$ cat config.mk
export PLATFORM = ihp-sg13g2
export DESIGN_NAME = mem_arbiter
export DESIGN_NICKNAME = d
export VERILOG_FILES = /design/src/rtl/mem_arbiter.sv
export SDC_FILE = /design/constraint.sdc
export NUM_CORES = 1
export LEC_CHECK = 0
export ABC_AREA = 1
export BUFFER_PORTS_ARGS = -buffer_cell sg13g2_buf_4
export CAP_MARGIN = 20
export CORE_ASPECT_RATIO = 0.6
export CORE_MARGIN = 24
export CORE_UTILIZATION = 53
export DETAILED_ROUTE_END_ITERATION = 16
export PLACE_DENSITY_LB_ADDON = 0.15
export SLEW_MARGIN = 20
export SYNTH_ARGS = -nofsm -noshare
export SYNTH_HDL_FRONTEND = slang
export SYNTH_SLANG_ARGS = --single-unit
$ cat constraint.sdc
create_clock -name clk -period 5.11 [get_ports clk]
set_input_delay 0.7665 -clock clk [delete_from_list [all_inputs] [get_ports clk]]
set_output_delay 0.7665 -clock clk [all_outputs]
set_load 0.02 [all_outputs]
$ cat src/rtl/mem_arbiter.sv
// Round-robin arbiter sharing one single-port memory between the fetch and data ports.
// One transaction at a time through IDLE/ACCESS/RESP, with a watchdog that aborts lost acks.
module mem_arbiter #(
  parameter int unsigned ADDR_W  = 32,
  parameter int unsigned DATA_W  = 32,
  parameter int unsigned TIMEOUT = 16
) (
  input  logic              clk,
  input  logic              rst,
  input  logic              if_req,
  input  logic [ADDR_W-1:0] if_addr,
  output logic              if_done,
  output logic [DATA_W-1:0] if_rdata,
  input  logic              d_req,
  input  logic              d_we,
  input  logic [ADDR_W-1:0] d_addr,
  input  logic [DATA_W-1:0] d_wdata,
  output logic              d_done,
  output logic [DATA_W-1:0] d_rdata,
  output logic              err,
  output logic              busy,
  output logic              mem_req,
  output logic              mem_we,
  output logic [ADDR_W-1:0] mem_addr,
  output logic [DATA_W-1:0] mem_wdata,
  input  logic              mem_ack,
  input  logic [DATA_W-1:0] mem_rdata
);

  typedef enum logic [1:0] {StIdle, StAccess, StResp} state_e;

  localparam logic [7:0] WdLast = 8'(TIMEOUT - 1);

  state_e     state_q, state_d;
  logic       owner_q;  // 1 = data port owns the current transaction
  logic       last_q;   // 1 = data port was served last
  logic       we_q;
  logic       err_q;
  logic [7:0] wd_q;
  logic       any_req;
  logic       grant_d;

  assign any_req = if_req | d_req;

  // Ties go to the port not served last; otherwise the lone requester wins.
  always_comb begin
    grant_d = d_req;
    if (if_req && d_req) begin
      grant_d = ~last_q;
    end
  end

  always_ff @(posedge clk or posedge rst) begin
    if (rst) begin
      state_q <= StIdle;
    end else begin
      state_q <= state_d;
    end
  end

  always_comb begin
    state_d = state_q;
    case (state_q)
      StIdle:   if (any_req) state_d = StAccess;
      StAccess: if (mem_ack || (wd_q == WdLast)) state_d = StResp;
      StResp:   state_d = StIdle;
      default:  state_d = StIdle;
    endcase
  end

  always_ff @(posedge clk or posedge rst) begin
    if (rst) begin
      owner_q   <= 1'b0;
      last_q    <= 1'b1;
      we_q      <= 1'b0;
      err_q     <= 1'b0;
      wd_q      <= 8'd0;
      mem_addr  <= '0;
      mem_wdata <= '0;
      if_rdata  <= '0;
      d_rdata   <= '0;
    end else begin
      case (state_q)
        StIdle: begin
          if (any_req) begin
            owner_q  <= grant_d;
            last_q   <= grant_d;
            we_q     <= grant_d & d_we;
            mem_addr <= grant_d ? d_addr : if_addr;
            wd_q     <= 8'd0;
            if (grant_d) begin
              mem_wdata <= d_wdata;
            end
          end
        end
        StAccess: begin
          wd_q <= wd_q + 8'd1;
          // An ack on the watchdog's last cycle still counts as success.
          if (mem_ack) begin
            err_q <= 1'b0;
            if (!we_q) begin
              if (owner_q) begin
                d_rdata <= mem_rdata;
              end else begin
                if_rdata <= mem_rdata;
              end
            end
          end else if (wd_q == WdLast) begin
            err_q <= 1'b1;
          end
        end
        default: ;
      endcase
    end
  end

  always_comb begin
    mem_req = (state_q == StAccess);
    mem_we  = (state_q == StAccess) & we_q;
    busy    = (state_q != StIdle);
    if_done = (state_q == StResp) & ~owner_q;
    d_done  = (state_q == StResp) & owner_q;
    err     = (state_q == StResp) & err_q;
  end

endmodule

Word level (Yosys, flattened, before mapping)
Index checks and enable logic that the tools add are counted.

Add/subtract/negate cells: 1. Equality and inequality tests: 5. Mux-type cells: 9. Bitwise operators: 9. Reduce and logical (&&, ||, !) cells: 13.

Operator list (count): $mux W32 (1); $pmux W8 S2 (1); $add A8 B1 Y8 const B (1); $eq A8 B4 Y1 const B (1); $mux W8 (1); $reduce_and A2 Y1 (4); $reduce_and A4 Y1 (2); $reduce_bool A2 Y1 (3); $and A1 B1 Y1 (5); $mux W2 (2); $pmux W2 S2 (1); $mux W1 (3); $not A1 Y1 (3); $reduce_and A3 Y1 (1); $eq A2 B1 Y1 const B (1); $eq A2 B2 Y1 const B (1); $logic_not A2 Y1 (1); $ne A2 B1 Y1 const B (1); $ne A2 B2 Y1 const B (1); $logic_and A1 B1 Y1 (1); $logic_or A1 B1 Y1 (1); $or A1 B1 Y1 (1).

Bits in registers: 142. Bits of input ports: 134. Output and inout port bits: 134. Logic and storage cells: 47.

Depth between registers and ports, before layout
Gate-level depths: netlist of run 1.

Word-level depth: 4. Depth in mapped cells: 8. Mapped depth without buffers: 6.

Least setup slack after synthesis of run 1
No wires, ideal clock.

Path type: input -> register. Start point: in if_req. End point: reg mem_wdata[0]. Setup time: 0.122 ns. Arrival time: 1.336 ns. Required time: 4.988 ns. Slack: 3.652 ns. Cell stages on the path: 6. Path buffers: 2. Path through: nor2_1 > nor2_2 > nand2_1 > buf_4 > buf_8 > mux2_1.

Word-level cells in the longest chain between the ends: 3. Elaborated cells between the ends (all ways): 4. Those cells by class: mux (1); bitwise (1); reduce/logical (2).

Ends and longest elaborated chain: start: declaration (RTL line 10) `input logic if_req,`; $logic_and A1 B1 Y1 (RTL line 48) `if (if_req && d_req) begin`; $mux W1 (RTL line 48); $reduce_and A3 Y1 (no line) (*); end signal: assignment (RTL line 92) `mem_wdata <= d_wdata;`; end: declaration (RTL line 25) `output logic [DATA_W-1:0] mem_wdata,`.

Every way passes the cells marked *; elsewhere a longest branch is shown, timed or not. A chain may end at the register's enable or synchronous reset.

Worst setup path after layout of run 1
Start point: in if_req. End point: reg mem_wdata[6].

Same word-level chain as after synthesis.

==> results.ini, run 1 <==
[finish]
multiInputGateArea_sq_um=3217
antennaDiodeCount=0
area_growth_pct=50.57
layout-drive-gt1-share_pct=34.80
final_cell_mix=267 x buf_4, 142 x dfrbpq_1, 112 x nand2_1
register_area_sq_um=6956
finish.utilization_pct=83.86
fillers=644
final_common_cell=buf_4
instances_no_fill=934
nets=1056

[critical_path]
r2r-end=mem_wdata[6]
worstPathArrival_ns=2.26
path_buf_inv=4
worst_setup_path_start_kind=input port
worstSetupPathType=input port to register
path_cells=buf_4 -> nor2_1 -> nor2_2 -> nand2_1 -> buf_1 -> buf_1 -> buf_1 -> mux2_1
worstReg2RegStart=state_q[0]
end_kind=register
cpMostUsedCell=buf_1
cp_max_fo=8
r2r_setup_slack_ns=3.31
cp.required_ns=5.35
critPathSlowestCell=buf_1
slowest_delay_ns=0.29
cpLargestDelayFamily=buffers and inverters
rr_worst_depth=8

[synth]
synth.distinct_cells=21
yosysWarnings=1
synth-xor-area-share_pct=0
synth-simple-area-share_pct=17.29
synth_comb_area_leader=simple AND/OR/NAND/NOR gates
syn_inst=571
synthMuxAreaShare_pct=5.330
netlist_area_sq_um=10890
synth_nets=705
syn_avg_cell_area_sq_um=19.08
synth-compound-area-share_pct=6.912
ys_seq_elements=142
yosysSeqAreaShare_pct=63.86

[clocking]
clockBufferDepth=3
clk_latency_ns=0.36
cts_setup_buffers=0
htreeDepth=5
holdBufCountCts=0
cts_tree=done
clkTransAtPathRegs_ns=0.03
root_buffer=buf_8
postCtsResizedCells=0
numCtsBuffers=49
cts_sinks=142

[power_and_ir_drop]
power_density_nw_per_um2=324.0
ir_worst_vdd_v=0.003396
p_sw_share_pct=27.20
combPwrFrac_pct=29.3
seq_power_share_pct=45.6
power_switching_uw=1446
clockPowerShare_pct=25.1
p_leak_uw=0.3805
p_int_uw=3869

[timing]
report.final.slew_viol_count=0
slew_headroom_pct=85.02
setup_viol=0
worst_slew_pin_slew_ns=0.3757
fin_crit_ns=2.020
rsz0062_at_grt=false
tns_ns=0
clock_skew_ns=0.006383
fmax_mhz=495.0
hold_violations=0
finalWorstSetupSlack_ns=3.090
post-route-period-util_pct=39.53
drv_fanout=1

[floorplanning]
num_rows=28
chipHeight_um=159.1
initial_utilization_pct=55.70
core_sq_um=19560
n_tap_cell=0
dieArea_sq_um=37070
io-pin-count=268
die_x_um=233.1

[global_routing]
antenna_found_initial=0
grt_use_total_pct=11.55
grt_pass1_vias=5954
grt_pass1_wl_um=48360
overflow=0
grt_max_degree=17

[job]
maxCapViolations=0

[min_path]
holdPathStages=1
min-delay-start=wd_q[7]
hold_class=register to register
holdPathEnd=wd_q[7]

[placement]
placed_cells=871
routabilityCongestion=0.5837
numPortBuffers=267
dp_hpwl_um=25380
pre_cts_ws_ns=2.816

[routing]
drc=0
ant_nets=0
drt_iter0_markers=406
drt_first_pass_iters=4
wire_per_inst_um=34.65
vias=5578
drt_wl_total_um=32370
via_per_inst=5.972

[status]
status=finished, violations left
violations=max-fanout violations

worst reg2reg max path, delay by kind of cell (launching register included):
| family | cells | stage delay (ns) |
|---|---|---|
| buffers and inverters | 4 | 0.77 |
| and+or+nand+nor | 3 | 0.51 |
| DFF | 1 | 0.22 |
| muxes | 1 | 0.19 |
per-stage QoR:
stage / area (sq um) / total power (uW) / hold WS (ns)
CTS: 16400 / 5335 / 0.2896
global route: 16400 / 5540 / 0.3052
finish: 16400 / 5314 / 0.2886
detailed placement: 14820 / 3967 / 0.2826
global placement: 14820 / 3909 / 0.2747
floorplan: 10890 / 3124 / 0.2617
power by group through the flow:
stage / combinational (uW) / sequential [uW] / clock (uW)
6_report: 1560 / 2420 / 1330
5_1_grt: 1680 / 2460 / 1400
4_1_cts: 1570 / 2420 / 1340
3_5_place_dp: 1550 / 2420 / 0
3_3_place_gp: 1500 / 2410 / 0
2_1_floorplan: 497 / 2630 / 0
cells in the mapped netlist, drive strengths merged:
cell    count  area, sq um
o21ai      70        635.0
nand2b      1        9.072
nor2       11        87.09
nand3      97        880.0
a21oi      13        117.9
nor2b       1        9.072
dfrbpq    142         6956
nor4        1        10.89
mux2       32        580.6
inv        48        272.2
buf        36        448.2
nand2     114        834.6
nor3        5        52.62
state kept, by name, summed over array words and instances, names as in the netlist:
name / cells
mem_addr: 32
d_rdata: 32
if_rdata: 32
wd_q: 8
state_q: 2
last_q: 1
owner_q: 1
mem_wdata: 32
err_q: 1
we_q: 1
layer usage:
metal / vias up / GRT usage, % / wire (um)
Metal5: - / 0 / 1
Metal4: 2 / 0 / 761
Metal3: 144 / 17.09 / 13570
Metal2: 2702 / 30.54 / 18030
Metal1: 2730 / - / -
worst max-delay path by stage:
stage               depth (start not counted)    from  slack (ns)       endpoint
finish                                      8  if_req        3.09   mem_wdata[6]
global route                                8  if_req        3.03   mem_wdata[5]
detailed placement                          8  if_req        2.82   mem_wdata[6]
global placement                            8  if_req        2.88  mem_wdata[16]
CTS                                         8  if_req        3.13   mem_wdata[6]
floorplan                                   1     rst        1.71     d_rdata[0]
cell type report:
cell class | count | area share [%]
multi-input combinational | 345 | 19.61
clock buffer | 49 | 9.170
timing repair buffer | 336 | 26.68
clock inverter | 14 | 0.4646
inverter | 48 | 1.659
sequential | 142 | 42.41
kinds of logic (layout without fill, tap and decap cells):
| kind of cell | after synthesis | in the layout |
|---|---|---|
| mux | 32 | 32 |
| simple gates | 230 | 230 |
| compound gates | 83 | 83 |
| flops | 142 | 142 |
| buf+inv | 84 | 447 |
(Power assumes the default switching activity.)
==> run 2: changes to the inputs <==
CORE_UTILIZATION = 44   (was 53)
clock period = 1.8 ns   (was 5.11 ns; I/O delays follow)
==> run 2 against run 1 <==
The run still ends with max-fanout violations unresolved. Non-clock buffer count grew 11. Worst setup slack worse by 2.7 ns. Clock-buffer cell count is the same. First-iteration DRC count fell by 23%.
==> results.ini, run 2 (synthesized netlist as in run 1, its figures left out) <==
[status]
status=finished, violations left
violations=max-fanout violations

[clocking]
cts_setup_buffers=0
htreeDepth=5
holdBufCountCts=0
clk_latency_ns=0.36
clockBufferDepth=3
postCtsResizedCells=0
cts_tree=done
numCtsBuffers=49
root_buffer=buf_8
cts_sinks=142
clkTransAtPathRegs_ns=0.03

[global_routing]
grt_pass1_vias=5728
grt_max_degree=17
antenna_found_initial=0
grt_pass1_wl_um=43830
overflow=0
grt_use_total_pct=9.143

[timing]
post-route-period-util_pct=76.10
slew_headroom_pct=85.84
rsz0062_at_grt=false
fmax_mhz=730.0
fin_crit_ns=1.370
tns_ns=0
drv_fanout=1
worst_slew_pin_slew_ns=0.3551
hold_violations=0
clock_skew_ns=0.006859
setup_viol=0
report.final.slew_viol_count=0

[placement]
dp_hpwl_um=24510
routabilityCongestion=0.5870
placed_area_sq_um=14920
numPortBuffers=267

[routing]
ant_nets=0
vias=5290
drt_wl_total_um=29550
drc=0
drt_first_pass_iters=4
wire_per_inst_um=31.26
drt_iter0_markers=312
via_per_inst=5.598

[critical_path]
r2r_setup_slack_ns=0.43
worstReg2RegStart=state_q[0]
end_kind=register
path_buf_inv=5
cp_max_fo=8
slowest_delay_ns=0.21
path_cells=inv_2 -> nand2_2 -> nor2_2 -> buf_1 -> buf_1 -> buf_1 -> buf_1 -> nand3_1 -> nand3_1
worst_setup_path_start_kind=register
cpLargestDelayFamily=buffers and inverters
critPathSlowestCell=dfrbpq_1
startpoint=state_q[0]
worstSetupPathType=register to register
cp.required_ns=2.04
cpMostUsedCell=buf_1
worstPathArrival_ns=1.61

[floorplanning]
initial_utilization_pct=45.79
n_tap_cell=0
chipHeight_um=169.9
die_x_um=251.1
io-pin-count=268
num_rows=31
dieArea_sq_um=42660
core_sq_um=23790

[finish]
fillers=1084
final_cell_mix=268 x buf_4, 142 x dfrbpq_1, 112 x nand2_1
final_common_cell=buf_4
nets=1067
layout-drive-gt1-share_pct=35.13
area_growth_pct=51.47
fin_area_sq_um=16500
antennaDiodeCount=0

[power_and_ir_drop]
seq_power_share_pct=45.6
p_int_uw=11000
power_density_nw_per_um2=906.0
combPwrFrac_pct=29.0
ir_worst_vdd_v=0.01245
clockPowerShare_pct=25.4
p_leak_uw=0.6161
p_sw_share_pct=26.40
power_switching_uw=3946

[min_path]
hold_class=input port to register
min-delay-start=d_we

[job]
maxCapViolations=0

[run 2: cell types whose count changed in the layout (fill, tap and decap cells not counted), sizes merged]
cell	previous run	this run
buf	385	396
[run 2: cell type report]
cell class / instances / area, sq um / share of cell area [%]
clock buffers: 49 / 1504 / 9.116
inverters: 48 / 274.0 / 1.660
multi-input cells: 345 / 3217 / 19.50
repair buffers: 347 / 4473 / 27.11
flip-flops and latches: 142 / 6956 / 42.16
clock inverters: 14 / 76.20 / 0.4618
[run 2: routing by layer]
| metal | GRT usage [%] | vias to the layer above | routed length [um] |
|---|---|---|---|
| Metal3 | 13.23 | 64 | 11900 |
| Metal5 | 0 | - | 0 |
| Metal2 | 24.47 | 2461 | 17310 |
| Metal4 | 0.1445 | 0 | 331 |
| Metal1 | - | 2765 | - |
[run 2: stage by stage]
step | utilization (%) | setup WS, ns | total power (uW) | hold slack (ns) | instances
floorplan | - | 0.08462 | 8843 | 0.2617 | 571
global placement | 62.71 | 0.4836 | 11140 | 0.2752 | 882
detailed placement | 62.71 | 0.3968 | 11250 | 0.2835 | 882
CTS | 69.35 | 0.4383 | 15070 | 0.07637 | 945
global route | 69.35 | 0.3152 | 15630 | 0.07086 | 945
finish | 69.35 | 0.4301 | 14950 | 0.09468 | 945
[run 2: final timing paths]
check / to / cells past startpoint
min: we_q / 3
min in group asynchronous: mem_addr[8] / 2
max reg2reg: mem_addr[25] / 9
min reg2reg: d_rdata[12] / 2
max: mem_addr[25] / 9
max in group asynchronous: d_rdata[13] / 5
[run 2: power groups by stage]
stage	sequential [uW]	clock, uW	combinational, uW
finish	6820	3790	4340
detailed placement	6850	0	4400
CTS	6840	3820	4410
global placement	6830	0	4310
global route	6940	3970	4720
floorplan	7430	0	1410
[run 2: worst register-to-register path, delay by kind of cell, from the launching register on]
kind                   cells  stage delay, ns
buffers and inverters      5            0.69
and+or+nand+nor            4            0.33
DFF                        1            0.21
